[config.mk]
export PLATFORM = ihp-sg13g2
export DESIGN_NAME = mips_multicycle_control_flat
export DESIGN_NICKNAME = d
export VERILOG_FILES = /design/src/rtl/mips_multicycle_control_pkg.sv /design/src/rtl/mips_multicycle_control_if.sv /design/src/rtl/mips_alu_decoder.sv /design/src/rtl/mips_multicycle_control.sv /design/src/flat_wrapper.sv
export SDC_FILE = /design/constraint.sdc
export NUM_CORES = 1
export LEC_CHECK = 0
export ABC_AREA = 0
export BUFFER_PORTS_ARGS = -buffer_cell sg13g2_buf_2
export CAP_MARGIN = 15
export CORE_UTILIZATION = 59
export DETAILED_ROUTE_END_ITERATION = 10
export GPL_TIMING_DRIVEN = 0
export PLACE_DENSITY = 0.95
export SYNTH_ARGS = -nofsm -noshare
export SYNTH_HDL_FRONTEND = slang
export SYNTH_SLANG_ARGS = --single-unit
export TNS_END_PERCENT = 5
[constraint.sdc]
create_clock -name clk -period 3.1 [get_ports clk]
set_input_delay 0.155 -clock clk [delete_from_list [all_inputs] [get_ports clk]]
set_output_delay 0.155 -clock clk [all_outputs]
set_load 0.1 [all_outputs]
[src/rtl/mips_multicycle_control_pkg.sv]
// Shared encodings for the multi-cycle MIPS controller: opcodes, functs,
// FSM states, ALU operations, PC sources and the decode rule.
package mips_multicycle_control_pkg;

  localparam logic [5:0] OP_RTYPE = 6'h00;
  localparam logic [5:0] OP_J     = 6'h02;
  localparam logic [5:0] OP_BEQ   = 6'h04;
  localparam logic [5:0] OP_BNE   = 6'h05;
  localparam logic [5:0] OP_ADDI  = 6'h08;
  localparam logic [5:0] OP_SLTI  = 6'h0A;
  localparam logic [5:0] OP_ANDI  = 6'h0C;
  localparam logic [5:0] OP_ORI   = 6'h0D;
  localparam logic [5:0] OP_LW    = 6'h23;
  localparam logic [5:0] OP_SW    = 6'h2B;

  localparam logic [5:0] FN_ADD = 6'h20;
  localparam logic [5:0] FN_SUB = 6'h22;
  localparam logic [5:0] FN_AND = 6'h24;
  localparam logic [5:0] FN_OR  = 6'h25;
  localparam logic [5:0] FN_SLT = 6'h2A;

  typedef enum logic [3:0] {
    S_FETCH, S_DECODE, S_EXEC_R, S_EXEC_I, S_MEM_ADDR, S_MEM_RD,
    S_MEM_WR, S_WB_ALU, S_WB_MEM, S_BRANCH, S_JUMP, S_TRAP
  } state_e;

  typedef enum logic [3:0] {
    ALU_ADD = 4'b0000,
    ALU_SUB = 4'b0001,
    ALU_AND = 4'b0010,
    ALU_OR  = 4'b0011,
    ALU_SLT = 4'b0100
  } alu_op_e;

  typedef enum logic [1:0] {
    PC_PLUS4  = 2'b00,
    PC_BRANCH = 2'b01,
    PC_JUMP   = 2'b10
  } pc_src_e;

  typedef enum logic [1:0] {
    CLS_OTHER, CLS_EXEC_R, CLS_EXEC_I, CLS_BRANCH
  } state_class_e;

  typedef struct packed {
    logic    imem_req;
    logic    dmem_req;
    logic    dmem_we;
    logic    ir_write;
    logic    pc_write;
    pc_src_e pc_src;
    logic    reg_dst;
    logic    alu_src;
    logic    rgf_write;
    logic    mem_to_reg;
    logic    illegal_op;
  } ctrl_t;

  // Successor of DECODE; anything unsupported lands in TRAP.
  function automatic state_e decode_next(input logic [5:0] opcode,
                                         input logic [5:0] funct);
    state_e nxt;
    nxt = S_TRAP;
    case (opcode)
      OP_RTYPE: begin
        case (funct)
          FN_ADD, FN_SUB, FN_AND, FN_OR, FN_SLT: nxt = S_EXEC_R;
          default:                               nxt = S_TRAP;
        endcase
      end
      OP_ADDI, OP_ANDI, OP_ORI, OP_SLTI: nxt = S_EXEC_I;
      OP_LW, OP_SW:                      nxt = S_MEM_ADDR;
      OP_BEQ, OP_BNE:                    nxt = S_BRANCH;
      OP_J:                              nxt = S_JUMP;
      default:                           nxt = S_TRAP;
    endcase
    return nxt;
  endfunction

endpackage

[src/rtl/mips_multicycle_control_if.sv]
// Controller <-> datapath/memory signal bundle; master is the controller.
interface mips_multicycle_control_if #(
  parameter int CNT_W = 32
);
  logic [5:0]       opcode;
  logic [5:0]       funct;
  logic             alu_zero;
  logic             imem_ack;
  logic             dmem_ack;
  logic             imem_req;
  logic             dmem_req;
  logic             dmem_we;
  logic             ir_write;
  logic             pc_write;
  logic [1:0]       pc_src;
  logic             reg_dst;
  logic             alu_src;
  logic             rgf_write;
  logic             mem_to_reg;
  logic [3:0]       alu_op;
  logic             illegal_op;
  logic [CNT_W-1:0] retired;

  modport master (
    input  opcode, funct, alu_zero, imem_ack, dmem_ack,
    output imem_req, dmem_req, dmem_we, ir_write, pc_write, pc_src, reg_dst,
           alu_src, rgf_write, mem_to_reg, alu_op, illegal_op, retired
  );

  modport slave (
    output opcode, funct, alu_zero, imem_ack, dmem_ack,
    input  imem_req, dmem_req, dmem_we, ir_write, pc_write, pc_src, reg_dst,
           alu_src, rgf_write, mem_to_reg, alu_op, illegal_op, retired
  );
endinterface

[src/rtl/mips_alu_decoder.sv]
// ALU operation select from captured opcode/funct and the current state class.
// Purely combinational so the pipelined controller can reuse it unchanged.
module mips_alu_decoder
  import mips_multicycle_control_pkg::*;
(
  input  logic [5:0]   opcode,
  input  logic [5:0]   funct,
  input  state_class_e state_class,
  output alu_op_e      alu_op
);

  always_comb begin
    alu_op = ALU_ADD;
    case (state_class)
      CLS_EXEC_R: begin
        case (funct)
          FN_SUB:  alu_op = ALU_SUB;
          FN_AND:  alu_op = ALU_AND;
          FN_OR:   alu_op = ALU_OR;
          FN_SLT:  alu_op = ALU_SLT;
          default: alu_op = ALU_ADD;
        endcase
      end
      CLS_EXEC_I: begin
        case (opcode)
          OP_ANDI: alu_op = ALU_AND;
          OP_ORI:  alu_op = ALU_OR;
          OP_SLTI: alu_op = ALU_SLT;
          default: alu_op = ALU_ADD;
        endcase
      end
      CLS_BRANCH: alu_op = ALU_SUB;
      default:    alu_op = ALU_ADD;
    endcase
  end

endmodule

[src/rtl/mips_multicycle_control.sv]
// Multi-cycle MIPS control FSM: sequences fetch/decode/execute/memory/writeback,
// drives all datapath selects and enables, and counts retired instructions.
module mips_multicycle_control
  import mips_multicycle_control_pkg::*;
#(
  parameter int CNT_W = 32
) (
  input logic                      clk,
  input logic                      reset,
  mips_multicycle_control_if.master bus
);

  localparam logic [CNT_W-1:0] CNT_ONE = 1;

  state_e           state_q, state_d;
  logic [5:0]       opcode_q, funct_q;
  logic [CNT_W-1:0] retired_q;
  logic             retire;
  ctrl_t            ctrl;
  state_class_e     state_class;
  alu_op_e          alu_op_dec;

  // NOTE: sequential state uses non-blocking assignments so every register
  // samples the pre-edge values of the others.
  always_ff @(posedge clk or negedge reset) begin
    if (!reset) begin
      state_q   <= S_FETCH;
      opcode_q  <= '0;
      funct_q   <= '0;
      retired_q <= '0;
    end else begin
      state_q <= state_d;
      if (state_q == S_DECODE) begin
        opcode_q <= bus.opcode;
        funct_q  <= bus.funct;
      end
      if (retire) retired_q <= retired_q + CNT_ONE;
    end
  end

  // NOTE: every signal written here gets a default first, so no latch is inferred.
  always_comb begin
    state_d = state_q;
    ctrl    = '0;
    retire  = 1'b0;
    case (state_q)
      S_FETCH: begin
        ctrl.imem_req = 1'b1;
        if (bus.imem_ack) begin
          ctrl.ir_write = 1'b1;
          ctrl.pc_write = 1'b1;
          state_d       = S_DECODE;
        end
      end
      S_DECODE: state_d = decode_next(bus.opcode, bus.funct);
      S_EXEC_R: state_d = S_WB_ALU;
      S_EXEC_I: begin
        ctrl.alu_src = 1'b1;
        state_d      = S_WB_ALU;
      end
      S_WB_ALU: begin
        ctrl.rgf_write = 1'b1;
        ctrl.reg_dst   = (opcode_q == OP_RTYPE);
        retire         = 1'b1;
        state_d        = S_FETCH;
      end
      S_MEM_ADDR: begin
        ctrl.alu_src = 1'b1;
        state_d      = (opcode_q == OP_SW) ? S_MEM_WR : S_MEM_RD;
      end
      S_MEM_RD: begin
        ctrl.dmem_req = 1'b1;
        if (bus.dmem_ack) state_d = S_WB_MEM;
      end
      S_MEM_WR: begin
        ctrl.dmem_req = 1'b1;
        ctrl.dmem_we  = 1'b1;
        if (bus.dmem_ack) begin
          retire  = 1'b1;
          state_d = S_FETCH;
        end
      end
      S_WB_MEM: begin
        ctrl.rgf_write  = 1'b1;
        ctrl.mem_to_reg = 1'b1;
        retire          = 1'b1;
        state_d         = S_FETCH;
      end
      S_BRANCH: begin
        ctrl.pc_src   = PC_BRANCH;
        ctrl.pc_write = (opcode_q == OP_BNE) ? ~bus.alu_zero : bus.alu_zero;
        retire        = 1'b1;
        state_d       = S_FETCH;
      end
      S_JUMP: begin
        ctrl.pc_src   = PC_JUMP;
        ctrl.pc_write = 1'b1;
        retire        = 1'b1;
        state_d       = S_FETCH;
      end
      S_TRAP: ctrl.illegal_op = 1'b1;
      default: state_d = S_FETCH;
    endcase
    // Gate on the live reset so no request or enable can pulse while it is low.
    if (!reset) begin
      ctrl   = '0;
      retire = 1'b0;
    end
  end

  always_comb begin
    case (state_q)
      S_EXEC_R: state_class = CLS_EXEC_R;
      S_EXEC_I: state_class = CLS_EXEC_I;
      S_BRANCH: state_class = CLS_BRANCH;
      default:  state_class = CLS_OTHER;
    endcase
  end

  mips_alu_decoder u_alu_decoder (
    .opcode      (opcode_q),
    .funct       (funct_q),
    .state_class (state_class),
    .alu_op      (alu_op_dec)
  );

  assign bus.imem_req   = ctrl.imem_req;
  assign bus.dmem_req   = ctrl.dmem_req;
  assign bus.dmem_we    = ctrl.dmem_we;
  assign bus.ir_write   = ctrl.ir_write;
  assign bus.pc_write   = ctrl.pc_write;
  assign bus.pc_src     = ctrl.pc_src;
  assign bus.reg_dst    = ctrl.reg_dst;
  assign bus.alu_src    = ctrl.alu_src;
  assign bus.rgf_write  = ctrl.rgf_write;
  assign bus.mem_to_reg = ctrl.mem_to_reg;
  assign bus.illegal_op = ctrl.illegal_op;
  assign bus.alu_op     = reset ? alu_op_dec : ALU_ADD;
  assign bus.retired    = retired_q;

endmodule

[src/flat_wrapper.sv]
// flat-port wrapper written by rule: the top's interface ports become plain ports
module mips_multicycle_control_flat import mips_multicycle_control_pkg::*;
#(
  parameter int CNT_W = 32
)
  (clk, reset, bus_opcode, bus_funct, bus_alu_zero, bus_imem_ack, bus_dmem_ack, bus_imem_req, bus_dmem_req, bus_dmem_we, bus_ir_write, bus_pc_write, bus_pc_src, bus_reg_dst, bus_alu_src, bus_rgf_write, bus_mem_to_reg, bus_alu_op, bus_illegal_op, bus_retired);
  mips_multicycle_control_if #(.CNT_W(CNT_W)) bus_i ();
  input logic clk;
  input logic reset;
  input wire logic [$bits(bus_i.opcode)-1:0] bus_opcode;
  input wire logic [$bits(bus_i.funct)-1:0] bus_funct;
  input wire logic [$bits(bus_i.alu_zero)-1:0] bus_alu_zero;
  input wire logic [$bits(bus_i.imem_ack)-1:0] bus_imem_ack;
  input wire logic [$bits(bus_i.dmem_ack)-1:0] bus_dmem_ack;
  output wire logic [$bits(bus_i.imem_req)-1:0] bus_imem_req;
  output wire logic [$bits(bus_i.dmem_req)-1:0] bus_dmem_req;
  output wire logic [$bits(bus_i.dmem_we)-1:0] bus_dmem_we;
  output wire logic [$bits(bus_i.ir_write)-1:0] bus_ir_write;
  output wire logic [$bits(bus_i.pc_write)-1:0] bus_pc_write;
  output wire logic [$bits(bus_i.pc_src)-1:0] bus_pc_src;
  output wire logic [$bits(bus_i.reg_dst)-1:0] bus_reg_dst;
  output wire logic [$bits(bus_i.alu_src)-1:0] bus_alu_src;
  output wire logic [$bits(bus_i.rgf_write)-1:0] bus_rgf_write;
  output wire logic [$bits(bus_i.mem_to_reg)-1:0] bus_mem_to_reg;
  output wire logic [$bits(bus_i.alu_op)-1:0] bus_alu_op;
  output wire logic [$bits(bus_i.illegal_op)-1:0] bus_illegal_op;
  output wire logic [$bits(bus_i.retired)-1:0] bus_retired;
  assign bus_i.opcode = bus_opcode;
  assign bus_i.funct = bus_funct;
  assign bus_i.alu_zero = bus_alu_zero;
  assign bus_i.imem_ack = bus_imem_ack;
  assign bus_i.dmem_ack = bus_dmem_ack;
  assign bus_imem_req = bus_i.imem_req;
  assign bus_dmem_req = bus_i.dmem_req;
  assign bus_dmem_we = bus_i.dmem_we;
  assign bus_ir_write = bus_i.ir_write;
  assign bus_pc_write = bus_i.pc_write;
  assign bus_pc_src = bus_i.pc_src;
  assign bus_reg_dst = bus_i.reg_dst;
  assign bus_alu_src = bus_i.alu_src;
  assign bus_rgf_write = bus_i.rgf_write;
  assign bus_mem_to_reg = bus_i.mem_to_reg;
  assign bus_alu_op = bus_i.alu_op;
  assign bus_illegal_op = bus_i.illegal_op;
  assign bus_retired = bus_i.retired;
  mips_multicycle_control #(.CNT_W(CNT_W)) u_core (.clk(clk), .reset(reset), .bus(bus_i));
endmodule
==> results.toml <==
[pwr]
power.leakage_nw = 171.6
worst_supply_voltage_drop_on_vdd_mv = 5.119
power.density_cell_area_mw_per_mm2 = 359.7

[setup_path]
critical_path.cell_chain = "buf_2, buf_1, buf_1, buf_2, buf_1, nand4_1, a21oi_2, buf_8, buf_1, nand4_1, xnor2_1"
r2r-start = "u_core.state_q[2]$_DFFE_PN0P_"
critical_path.max_fanout = 8
r2r.worst_path.cells = 9
endpoint_kind = "register"
cp.buffers_inverters = 7
worst_path_largest_cell_delay_ns = 0.30
path_common_cell = "sg13g2_buf_1"
timing.critical_path.max_delay_family = "buffers and inverters"
critical_path_arrival_ns = 2.05
source_of_the_critical_timing_path = "reset"
endpoint_of_the_lowest_slack_register_to_register_path = "u_core.bus.retired[31]$_DFFE_PN0P_"
timing.reg2reg.setup_slack_ns = 1.27
worstPathRequired_ns = 3.21
cp-start-kind = "primary input"
critical_path_class = "in2reg"
crit_path_top_delay_cell = "sg13g2_nand4_1"

[grt]
grt_start_max_net_pins = 9
first_global_vias = 2362
grt_first_pass_wirelength_um = 15620
grt_residual_overflow = 0
grtUsageTotal_pct = 8.845
antenna_found_initial = 0

[synthesis]
synth_nets = 303
yosys-mux-area-fraction_pct = 4.484
ys.warnings.count = 1
synth_top_flop_cell = "sg13g2_dfrbpq_1"
ys_top_cells_by_area = "sg13g2_dfrbpq_1, sg13g2_xnor2_1, sg13g2_nand4_1"
syn-instance-count = 286
synth-seq-area-share_pct = 48.43
netlist_area_mm2 = 0.004855
largest_family_of_logic_cells_by_synthesized_area = "simple AND/OR/NAND/NOR gates"
count_of_state_elements_after_synthesis = 48
synth_largest_area_cell = "sg13g2_dfrbpq_1"
synth.top_cell.area_share_pct = 48.43
yosys.area_share.xor_xnor_pct = 9.866
ys_types = 31
synthesis.area_per_instance_um2 = 16.98
share_of_the_synthesized_area_in_compound_gates_ao_oa_aoi_oai_pct = 6.798
yosys.area_share.simple_pct = 26.72

[drt]
metal3RoutedLength_um = 4104
avgViaCountPerCell = 6.294
routedWlPerCell_um = 26.39
detail_route.drc_violations = 0
dr_wl_metal4_um = 299
metal2_routed_wirelength_after_detailed_routing_um = 5465
route.vias.total = 2354
drt_wl_total_um = 9868
drt_initial_violations = 200
route.antenna.remaining_nets = 0
drtPass1Iterations = 4

[placed_design]
port_buffers = 63
detailedPlacementHpwl_um = 7809
routabilityCongestion = 0.5109

[timing]
slew-limit-headroom_pct = 88.23
pins_over_their_fanout_limit = 0
final_hold_viol_count = 0
final_sum_of_negative_setup_slack_ns = 0
grt_setup_unrepaired = "no"
tightest_slew_ns = 0.2951
finalSetupViolations = 0
layout_min_cycle_time_ns = 1.942
period_utilization_post_route_pct = 62.64
fin_skew_ns = 0.006776
final_number_of_max_transition_violations = 0
fmax_mhz = 515.0
worst_hold_slack_ns = 0.1234

[die]
tap_cells = 0
io-pin-count = 65
start_util_pct = 61.89
std_cell_rows = 23
die_x_um = 125.7
core-area_mm2 = 0.007845
die_area_mm2 = 0.01580
die_height_um = 125.7

[worst_hold_path]
holdPathEnd = "u_core.funct_q[0]$_DFFE_PN0P_"
min_path_cells = 2
timing.hold.worst.start = "bus_funct[0]"
hold_class = "in2reg"

[cts]
clock-sinks = 48
cts.hold.buffers_added = 0
post_cts_resize_count = 0
worst_setup_hold_path_clk_slew_ns = 0.04
cts_made_buffers = 9
htreeDepth = 3
clock_tree.buffer_depth = 2
cts_root_buffer = "sg13g2_buf_4"
clk-insertion-delay-late_ns = 0.23
tritoncts = "built"
postCtsSetupBuffers = 0

[layout]
leading_cell_types_in_the_layout_fill_and_taps_excluded = "sg13g2_buf_2, sg13g2_dfrbpq_1, sg13g2_xnor2_1"
final_net_count = 393
layout_commonest_cell = "sg13g2_buf_2"
post_route_cells_drive_above_1_share_pct = 21.93
synth_to_layout_area_growth_pct = 16.85
antenna_cells = 0

[run]
cap_violations = 0

[run_status]
outcome = "finished, final reports clean"
[worst max-delay path by stage]
stage,to,cells after the start
after floorplan,bus_reg_dst,4
after global placement,u_core.bus.retired[31]$_DFFE_PN0P_,7
after detailed placement,u_core.bus.retired[31]$_DFFE_PN0P_,11
after CTS,u_core.bus.retired[31]$_DFFE_PN0P_,11
after global routing,u_core.bus.retired[31]$_DFFE_PN0P_,11
final,u_core.bus.retired[31]$_DFFE_PN0P_,11
[metal layers]
layer,GRT usage [%],part of all wire [%],vias up
Metal5,0,0,-
Metal4,0.1509,3.0,0
Metal3,12.36,42,63
Metal2,24.45,55,1079
Metal1,-,-,1212
[through the flow]
step	area, um^2	std cells	power [mW]	worst slack, ns	utilization [%]
final	5674	374	2.041	1.158	72.32
after global routing	5674	374	2.141	0.9962	72.32
after CTS	5674	374	2.042	1.186	72.32
after detailed placement	5543	365	1.810	0.9420	70.65
after global placement	5427	349	1.767	1.115	69.17
after floorplan	4855	286	1.638	1.171	-
[flip-flops by register name, summed over array words and instances (netlist names)]
name,count
u_core.funct_q,6
u_core.bus.retired,32
u_core.opcode_q,6
u_core.state_q,4
[worst register-to-register path, delay by kind of cell, from the launching register on]
kind / cells / stage delay, ns
AO/OA/AOI/OAI: 1 / 0.22
XOR/XNOR: 1 / 0.12
buffers and inverters: 4 / 0.52
flip-flops: 1 / 0.19
AND/OR/NAND/NOR: 3 / 0.65
[cell families after synthesis]
group	count (synthesis)
compound gates	33
xor+xnor	33
buf+inv	19
flops	48
mux	12
other cells	1
simple gates	140
[layout make-up]
class | count | area, um^2
timing repair buffer | 79 | 687.7
buffer | 9 | 117.9
fill | 355 | 2172
tie | 1 | 7.258
inverter | 10 | 54.43
sequential | 48 | 2351
clock buffer | 9 | 130.6
multi-input combinational | 218 | 2324
[cell usage after synthesis (all sizes together), types with 4 or more instances]
master and number:
a21oi 15, a22oi 5, and2 9, buf 9, dfrbpq 48, inv 10, mux2 12, nand2 23
nand2b 4, nand3 20, nand4 20, nor2 22, nor2b 13, nor3 9, o21ai 10, or2 5
or3 4, xnor2 27, xor2 6
[where the power goes]
group	switching (mW)	internal, mW	total, mW
clock	0.127	0.107	0.234
sequential	0.0814	1.02	1.11
combinational	0.445	0.256	0.702
Power figures use the tool's default switching activity.
